`config.mk`:
```
export PLATFORM = ihp-sg13g2
export DESIGN_NAME = svi_array_reader
export DESIGN_NICKNAME = d
export VERILOG_FILES = /design/src/rtl/svi_arr_pkg.sv /design/src/rtl/svi_rr_arbiter.sv /design/src/rtl/svi_array_reader.sv
export SDC_FILE = /design/constraint.sdc
export NUM_CORES = 1
export LEC_CHECK = 0
export BUFFER_PORTS_ARGS = -buffer_cell sg13g2_buf_2
export CORE_UTILIZATION = 51
export CTS_BUF_LIST = sg13g2_buf_4 sg13g2_buf_8 sg13g2_buf_16
export CTS_CLUSTER_DIAMETER = 200
export DETAILED_ROUTE_END_ITERATION = 10
export PLACE_DENSITY = 0.77
export SLEW_MARGIN = 20
export SYNTH_ARGS = -nofsm -noshare
export SYNTH_HDL_FRONTEND = slang
export SYNTH_SLANG_ARGS = --single-unit
```
`constraint.sdc`:
```
create_clock -name clk -period 1.4 [get_ports clk]
set_input_delay 0.07 -clock clk [delete_from_list [all_inputs] [get_ports clk]]
set_output_delay 0.07 -clock clk [all_outputs]
set_load 0.02 [all_outputs]
```
`src/rtl/svi_arr_pkg.sv`:
```
// Shared types and default sizing for the arrayed-lane reader.
package svi_arr_pkg;

   localparam int DEF_NUM_LANES = 3;
   localparam int DEF_DATA_W    = 8;
   localparam int DEF_CNT_W     = 8;

   typedef enum logic [0:0] {
      IDLE = 1'b0,
      FULL = 1'b1
   } state_t;

   typedef logic [$clog2(DEF_NUM_LANES)-1:0] lane_idx_t;

endpackage

```
`src/rtl/svi_rr_arbiter.sv`:
```
// Combinational round-robin arbiter: first requester at or after ptr wins.
module svi_rr_arbiter #(
   parameter int NUM_LANES = 3,
   parameter int IDX_W     = $clog2(NUM_LANES)
) (
   input  logic [NUM_LANES-1:0] req,
   input  logic [IDX_W-1:0]     ptr,
   output logic [NUM_LANES-1:0] gnt,
   output logic [IDX_W-1:0]     idx,
   output logic                 found
);

   // Scan every lane once, starting at ptr and wrapping at NUM_LANES.
   always_comb begin
      idx   = '0;
      found = 1'b0;
      gnt   = '0;
      for (int k = 0; k < NUM_LANES; k++) begin
         if (!found && req[(int'(ptr) + k) % NUM_LANES]) begin
            found = 1'b1;
            idx   = IDX_W'((int'(ptr) + k) % NUM_LANES);
         end else begin
            found = found;
            idx   = idx;
         end
      end
      for (int i = 0; i < NUM_LANES; i++) begin
         gnt[i] = found && (idx == IDX_W'(i));
      end
   end

endmodule

```
`src/rtl/svi_array_reader.sv`:
```
// Consumer end of the lane bundle: round-robin capture of one word per cycle
// into a tagged output register, with saturating per-lane transfer counters.
module svi_array_reader
   import svi_arr_pkg::*;
#(
   parameter int NUM_LANES = DEF_NUM_LANES,
   parameter int DATA_W    = DEF_DATA_W,
   parameter int CNT_W     = DEF_CNT_W
) (
   input  logic                          clk,
   input  logic                          rst_n,
   input  logic [NUM_LANES*DATA_W-1:0]   lane_data,
   input  logic [NUM_LANES-1:0]          lane_valid,
   output logic [NUM_LANES-1:0]          lane_ready,
   input  logic [NUM_LANES-1:0]          lane_enable,
   output logic [DATA_W-1:0]             out_data,
   output logic [$clog2(NUM_LANES)-1:0]  out_lane,
   output logic                          out_valid,
   input  logic                          out_ready,
   input  logic                          flush,
   input  logic                          cnt_clr,
   output logic [NUM_LANES*CNT_W-1:0]    lane_cnt,
   output logic                          idle
);

   localparam int LW = $clog2(NUM_LANES);
   localparam logic [CNT_W-1:0] CNT_MAX = {CNT_W{1'b1}};

   state_t              state_r, state_s;
   logic [LW-1:0]       rr_ptr_r, rr_ptr_s, gnt_idx_s, out_lane_r;
   logic [DATA_W-1:0]   out_data_r, gnt_data_s;
   logic [NUM_LANES-1:0] req_s, gnt_s;
   logic                gnt_any_s, window_s;
   logic [CNT_W-1:0]    cnt_r [NUM_LANES];

   // Reset is folded in so no lane sees ready while the block is held in reset.
   assign window_s = rst_n & ~flush & ((state_r == IDLE) | out_ready);
   assign req_s    = lane_valid & lane_enable & {NUM_LANES{window_s}};

   svi_rr_arbiter #(
      .NUM_LANES (NUM_LANES),
      .IDX_W     (LW)
   ) u_arb (
      .req   (req_s),
      .ptr   (rr_ptr_r),
      .gnt   (gnt_s),
      .idx   (gnt_idx_s),
      .found (gnt_any_s)
   );

   // One-hot mux of the granted lane's word.
   always_comb begin
      gnt_data_s = '0;
      for (int i = 0; i < NUM_LANES; i++) begin
         gnt_data_s = gnt_data_s | (lane_data[i*DATA_W +: DATA_W] & {DATA_W{gnt_s[i]}});
      end
   end

   // Next state and round-robin pointer; a grant always refills the register.
   always_comb begin
      state_s  = state_r;
      rr_ptr_s = rr_ptr_r;
      if (gnt_any_s) begin
         state_s  = FULL;
         rr_ptr_s = (gnt_idx_s == LW'(NUM_LANES - 1)) ? '0 : gnt_idx_s + LW'(1);
      end else begin
         case (state_r)
            IDLE:    state_s = IDLE;
            FULL:    state_s = (flush || out_ready) ? IDLE : FULL;
            default: state_s = IDLE;
         endcase
      end
   end

   // State, pointer and output register.
   always_ff @(posedge clk or negedge rst_n) begin
      if (!rst_n) begin
         state_r    <= IDLE;
         rr_ptr_r   <= '0;
         out_data_r <= '0;
         out_lane_r <= '0;
      end else begin
         state_r  <= state_s;
         rr_ptr_r <= rr_ptr_s;
         if (gnt_any_s) begin
            out_data_r <= gnt_data_s;
            out_lane_r <= gnt_idx_s;
         end else begin
            out_data_r <= out_data_r;
            out_lane_r <= out_lane_r;
         end
      end
   end

   // Saturating per-lane counters; a clear coinciding with a grant leaves 1.
   always_ff @(posedge clk or negedge rst_n) begin
      if (!rst_n) begin
         for (int i = 0; i < NUM_LANES; i++) begin
            cnt_r[i] <= '0;
         end
      end else begin
         for (int i = 0; i < NUM_LANES; i++) begin
            if (cnt_clr) begin
               cnt_r[i] <= gnt_s[i] ? CNT_W'(1) : '0;
            end else if (gnt_s[i] && (cnt_r[i] != CNT_MAX)) begin
               cnt_r[i] <= cnt_r[i] + CNT_W'(1);
            end else begin
               cnt_r[i] <= cnt_r[i];
            end
         end
      end
   end

   // Flatten counters onto the output bus.
   always_comb begin
      lane_cnt = '0;
      for (int i = 0; i < NUM_LANES; i++) begin
         lane_cnt[i*CNT_W +: CNT_W] = cnt_r[i];
      end
   end

   assign out_valid  = (state_r == FULL);
   assign out_data   = out_data_r;
   assign out_lane   = out_lane_r;
   assign lane_ready = gnt_s;
   assign idle       = ~rst_n | ((state_r == IDLE) & ~(|(lane_valid & lane_enable)));

endmodule

```
==> results of run 1 <==
-- flip-flops by register name, indices dropped and copies added, names as in the netlist --
signal	flops
out_valid	1
rr_ptr_r	1
lane_cnt	24
out_data	8
out_lane	2
-- critical path, stage by stage (launching register included) --
cell      delay (ps)
dfrbpq_1         240
nand2b_1         140
o21ai_1          260
o21ai_1          100
buf_1            160
a221oi_1         170
a22oi_1           80
-- worst paths after layout --
check                                   start      endpoint  slack [ps]  depth (start not counted)
worst max-delay path              out_lane[0]   out_data[4]         110                          6
min in group asynchronous               rst_n  lane_cnt[23]          60                          1
max in group asynchronous               rst_n  lane_cnt[12]         650                          4
worst min-delay path            lane_data[22]   out_data[6]          10                          3
worst min register to register    out_data[1]   out_data[1]         300                          2
worst max register to register    out_lane[0]   out_data[4]         110                          6
-- through the flow --
| step | util | power, W | cell area [sq um] |
|---|---|---|---|
| final | 0.684 | 0.00228 | 4540 |
| after global routing | 0.684 | 0.00238 | 4540 |
| after CTS | 0.679 | 0.00229 | 4500 |
| after detailed placement | 0.654 | 0.00182 | 4330 |
| after global placement | 0.654 | 0.00181 | 4330 |
| after floorplan | - | 0.00168 | 3610 |
-- what timing repair did --
action                                 4_1_cts  5_1_grt
hold buffers                                 1        2
endpoints found under the hold margin        1        2
setup endpoints to repair                    0        0
-- report_power, final --
group	total (W)	internal, W	switching (W)
Clock	0.000476	0.000244	0.000233
Sequential	0.00151	0.00148	0.0000302
Combinational	0.000296	0.000127	0.000169
-- layer usage --
metal   up-vias  GRT usage  wire (um)  share of wire
Metal1     1018          -          -              -
Metal2      836      0.204       4320           0.58
Metal3       26      0.111       3030           0.41
Metal4        0          0        120          0.016
Metal5        -          0          0              0
-- cell families (layout without fill, tap and decap cells) --
kind of cell           count (synthesis)  after routing  synth area share
AND/OR/NAND/NOR                      103            103             0.278
AO/OA/AOI/OAI                         48             48             0.146
buffers and inverters                 25            123            0.0457
XOR/XNOR                               3              3            0.0120
multiplexers                           6              6            0.0301
flip-flops                            36             36             0.488
-- cells in the final DEF, fill, tap and decap left out, drive strengths merged --
| master | n |
|---|---|
| nor2b | 10 |
| nor3 | 6 |
| and2 | 6 |
| dlygate4sd3 | 3 |
| xnor2 | 3 |
| or3 | 3 |
| nand2 | 19 |
| nand3 | 9 |
| buf | 102 |
| a221oi | 9 |
| mux2 | 6 |
| and3 | 4 |
| dfrbpq | 36 |
| nand4 | 5 |
| nor2 | 14 |
| o21ai | 7 |
| a21oi | 17 |
| or2 | 1 |
| inv | 18 |
| nand2b | 13 |
| and4 | 11 |
| a22oi | 9 |
| a21o | 6 |
| nor4 | 2 |
-- final cells by class --
| type | instances | area [sq um] |
|---|---|---|
| Clock inverter | 4 | 21.8 |
| Inverter | 14 | 76.2 |
| Sequential cell | 36 | 1760 |
| Multi-Input combinational cell | 160 | 1690 |
| Clock buffer | 9 | 131 |
| Timing Repair Buffer | 96 | 858 |
| Fill cell | 353 | 2090 |
==> impl_metrics.ini, run 1 <==
[drt]
vias = 1880
antenna_left = 0
vias_per_cell = 5.89
wl_per_cell_um = 23.4
drt_pass1_iterations = 5
drc = 0
dr.first_iter.drc_count = 110
postRouteWirelength_um = 7470

[sta]
finalCritPeriodShare = 0.922
rsz0062_at_grt = no
timing.hold.ws_ps = 13.8
slew_viol_final = 0
skew_ps = 3.34
finalHoldViolations = 0
fin_setup_tns_ps = 0
maxSlewHeadroom = 0.870
layout_setup_ws_ps = 109
max_freq_ghz = 0.775
tightest_slew_ps = 325
period_needed_ps = 1290
drv_fanout = 0
final-setup-viol-count = 0

[global_route]
grt_max_degree = 9
antenna_found_initial = 0
gr-total-overflow = 0
gr-usage-all-layers = 0.0760
grt_pass1_wl_um = 11900
first_global_vias = 1868

[finish]
fin_cells = 319
antennaDiodeCount = 0
drive_gt1_frac = 0.276
area_growth_pct = 25.5
final_nets = 352

[placement]
dp.cells = 303
place_congestion = 0.487
place_worst_setup_slack_ps = 156
io_buffers = 73
post-dp-hpwl_um = 6040

[setup_path]
cp.arrival_ps = 1380
critPathLaunchType = register
cp.required_ps = 1490
crit_path_end_kind = register
path_class = register to register
path_max_fanout = 8

[floorplan]
die_w_um = 119
n_tap_cell = 0
io_pins = 74
core_area_sq_um = 6630
num_rows = 21
die_height_um = 119
initial_core_util = 0.545
die-area_sq_um = 14200

[power_and_ir_drop]
p_per_area_nw_per_um2 = 503
leakage_nw = 153
vdd_drop_max_mv = 7.53

[yosys]
ys_seq_area_frac = 0.488
ys_ff_latch = 36
synth_most_common_cell = dfrbpq_1
yosys-top-cells-area = dfrbpq_1, and4_1, a21oi_1
synth_top_cell_area_share = 0.488
yosys.area.top_type = dfrbpq_1
syn_area_sq_um = 3610
ys_warn_count = 1
ys.flop_type = dfrbpq_1
synth_area_per_cell_sq_um = 16.4
netlist_instances = 221
ys_top_cells_by_count = dfrbpq_1, nand2_1, a21oi_1, inv_1, nor2_1
synth_nets = 256
synth_cell_type_count = 27

[clocking]
clkTransAtPathRegs_ps = 40
h-tree-depth = 3
cts_tree = built
cts_sinks = 36
cts_made_buffers = 9
cts_root_buffer = buf_4
cts_setup_buffers = 0
cts-resized-gates = 0
cts_buffer_depth = 2
clk_latency_ps = 220

[outcome]
status = finished clean

[min_path]
min_path_type = input port to register

[run]
drv_cap = 0
Note: power is estimated with default switching activity, not from simulation.
==> inputs of run 2 (changes only) <==
==> constraint.sdc (replaced) <==
create_clock -name clk -period 1.4 [get_ports clk]
set_input_delay 0.42 -clock clk [delete_from_list [all_inputs] [get_ports clk]]
set_output_delay 0.42 -clock clk [all_outputs]
set_load 0.02 [all_outputs]
==> impl_metrics.ini, run 2 (same netlist as run 1, synthesis figures left out) <==
[sta]
fin_setup_tns_ps = -54.8
max_freq_ghz = 0.702
finalCritPeriodShare = 1.02
period_needed_ps = 1430
maxSlewHeadroom = 0.910
finalHoldViolations = 0
skew_ps = 5.14
final-setup-viol-count = 3
tightest_slew_ps = 227
rsz0062_at_grt = yes
drv_fanout = 0
layout_setup_ws_ps = -25.0
slew_viol_final = 0

[global_route]
grt_max_degree = 9
antenna_found_initial = 0
gr-usage-all-layers = 0.0787
grt_pass1_wl_um = 12500
first_global_vias = 2064
gr-total-overflow = 0

[setup_path]
critPathLaunchType = input port
crit_path_end_kind = primary output
cp.required_ps = 980
worst-path-buf-inv = 3
crit_path_max_incr_delay_ps = 160
slowest_stage = o21ai_1
path_max_fanout = 5
critical_path.top_delay_family = simple AND/OR/NAND/NOR gates
path_class = input port to primary output
crit_chain = buf_2, nand2_2, o21ai_1, or3_1, inv_2, buf_8
cp.arrival_ps = 1010

[min_path]
min_path_type = register to register

[power_and_ir_drop]
power_switching_w = 0.000448
pwr-share-seq = 0.645
pwr-share-clk = 0.204
swShare = 0.191
vdd_drop_max_mv = 4.54
p_int_w = 0.00190
p_comb_frac = 0.151
p_per_area_nw_per_um2 = 473
leakage_nw = 140

[clocking]
cts_buffer_depth = 2
holdBufCountCts = 0
cts_sinks = 36
cts_made_buffers = 9
clk_latency_ps = 220
cts_tree = built
h-tree-depth = 3
clkTransAtPathRegs_ps = 40
cts_root_buffer = buf_4

[finish]
antennaDiodeCount = 0
final_nets = 380
area_growth_pct = 37.1
drive_gt1_frac = 0.308
final_common_cell = buf_2
n_fill_cell = 297
largest_reg_flops = 24
final_util = 0.747
final_cell_mix = buf_2, buf_1, dfrbpq_1

[floorplan]
die_w_um = 119
core_area_sq_um = 6630
num_rows = 21
die-area_sq_um = 14200
die_height_um = 119
io_pins = 74
n_tap_cell = 0
initial_core_util = 0.545

[outcome]
status = finished, violations left
violations = setup timing

[drt]
postRouteWirelength_um = 8190
dr.first_iter.drc_count = 152
vias_per_cell = 5.89
drc = 0
wl_per_cell_um = 23.6
vias = 2043
antenna_left = 0
drt_pass1_iterations = 4

[run]
drv_cap = 0

[placement]
io_buffers = 73
post-dp-hpwl_um = 6410
place_congestion = 0.480
[run 2: cell count changes in the layout (fill, tap and decap cells not counted), sizes merged]
cell | previous run | this run
buf | 102 | 133
dlygate4sd3 | 3 | 0
[run 2: layer usage]
| layer | up-vias | part of all wire | wire length (um) | GRT usage |
|---|---|---|---|---|
| Metal1 | 1070 | - | - | - |
| Metal4 | 0 | 0.019 | 157 | 0 |
| Metal3 | 44 | 0.39 | 3220 | 0.115 |
| Metal5 | - | 0 | 0 | 0 |
| Metal2 | 929 | 0.59 | 4810 | 0.211 |
[run 2: per-stage QoR]
stage | total power [W] | instances | hold slack [ps] | setup slack, ps | instance area [sq um]
2_1_floorplan | 0.00168 | 221 | 318 | -22.3 | 3630
3_3_place_gp | 0.00183 | 324 | 283 | -52.2 | 4520
3_5_place_dp | 0.00184 | 324 | 288 | -72.1 | 4520
4_1_cts | 0.00232 | 338 | 301 | -7.24 | 4740
5_1_grt | 0.00244 | 347 | 282 | -81.9 | 4960
6_report | 0.00234 | 347 | 299 | -25.0 | 4960
[run 2: layout make-up]
cell class | instances | area [sq um] | area share
Inverter | 14 | 78.0 | 0.0157
Timing Repair Buffer | 124 | 1240 | 0.250
Clock inverter | 4 | 21.8 | 0.00439
Clock buffer | 9 | 131 | 0.0264
Multi-Input combinational cell | 160 | 1720 | 0.346
Sequential cell | 36 | 1770 | 0.357
[run 2: worst reg2reg max path, stage delays in order, from the launching register on]
cell and delay, ps:
dfrbpq_2 210, nand2b_1 110, a221oi_1 190, buf_1 110
buf_1 60, buf_1 110, and4_1 200, mux2_1 170
and2_1 80
[run 2: power by group through the flow]
stage	logic, W	registers, W	clock network [W]
after floorplan	0.000125	0.00156	0
after global placement	0.000307	0.00152	0
after detailed placement	0.000310	0.00153	0
after CTS	0.000321	0.00151	0.000491
after global routing	0.000383	0.00152	0.000542
final	0.000354	0.00151	0.000477
[run 2: final timing paths]
path	from	end	slack [ps]	cells after the start
hold / removal	out_data[0]	out_data[0]	300	2
setup reg to reg	out_lane[0]	lane_cnt[14]	50	8
setup / recovery	lane_enable[2]	lane_ready[0]	-30	6
max in group asynchronous	rst_n	out_data[7]	320	4
hold reg to reg	out_data[0]	out_data[0]	300	2
min in group asynchronous	rst_n	lane_cnt[2]	610	2
[run 2: timing repair]
action | in CTS | in global routing
setup buffers | 1 | 9
pin swaps | 4 | 10
gates resized for setup | 10 | 14
endpoints found under the setup margin | 4 | 4
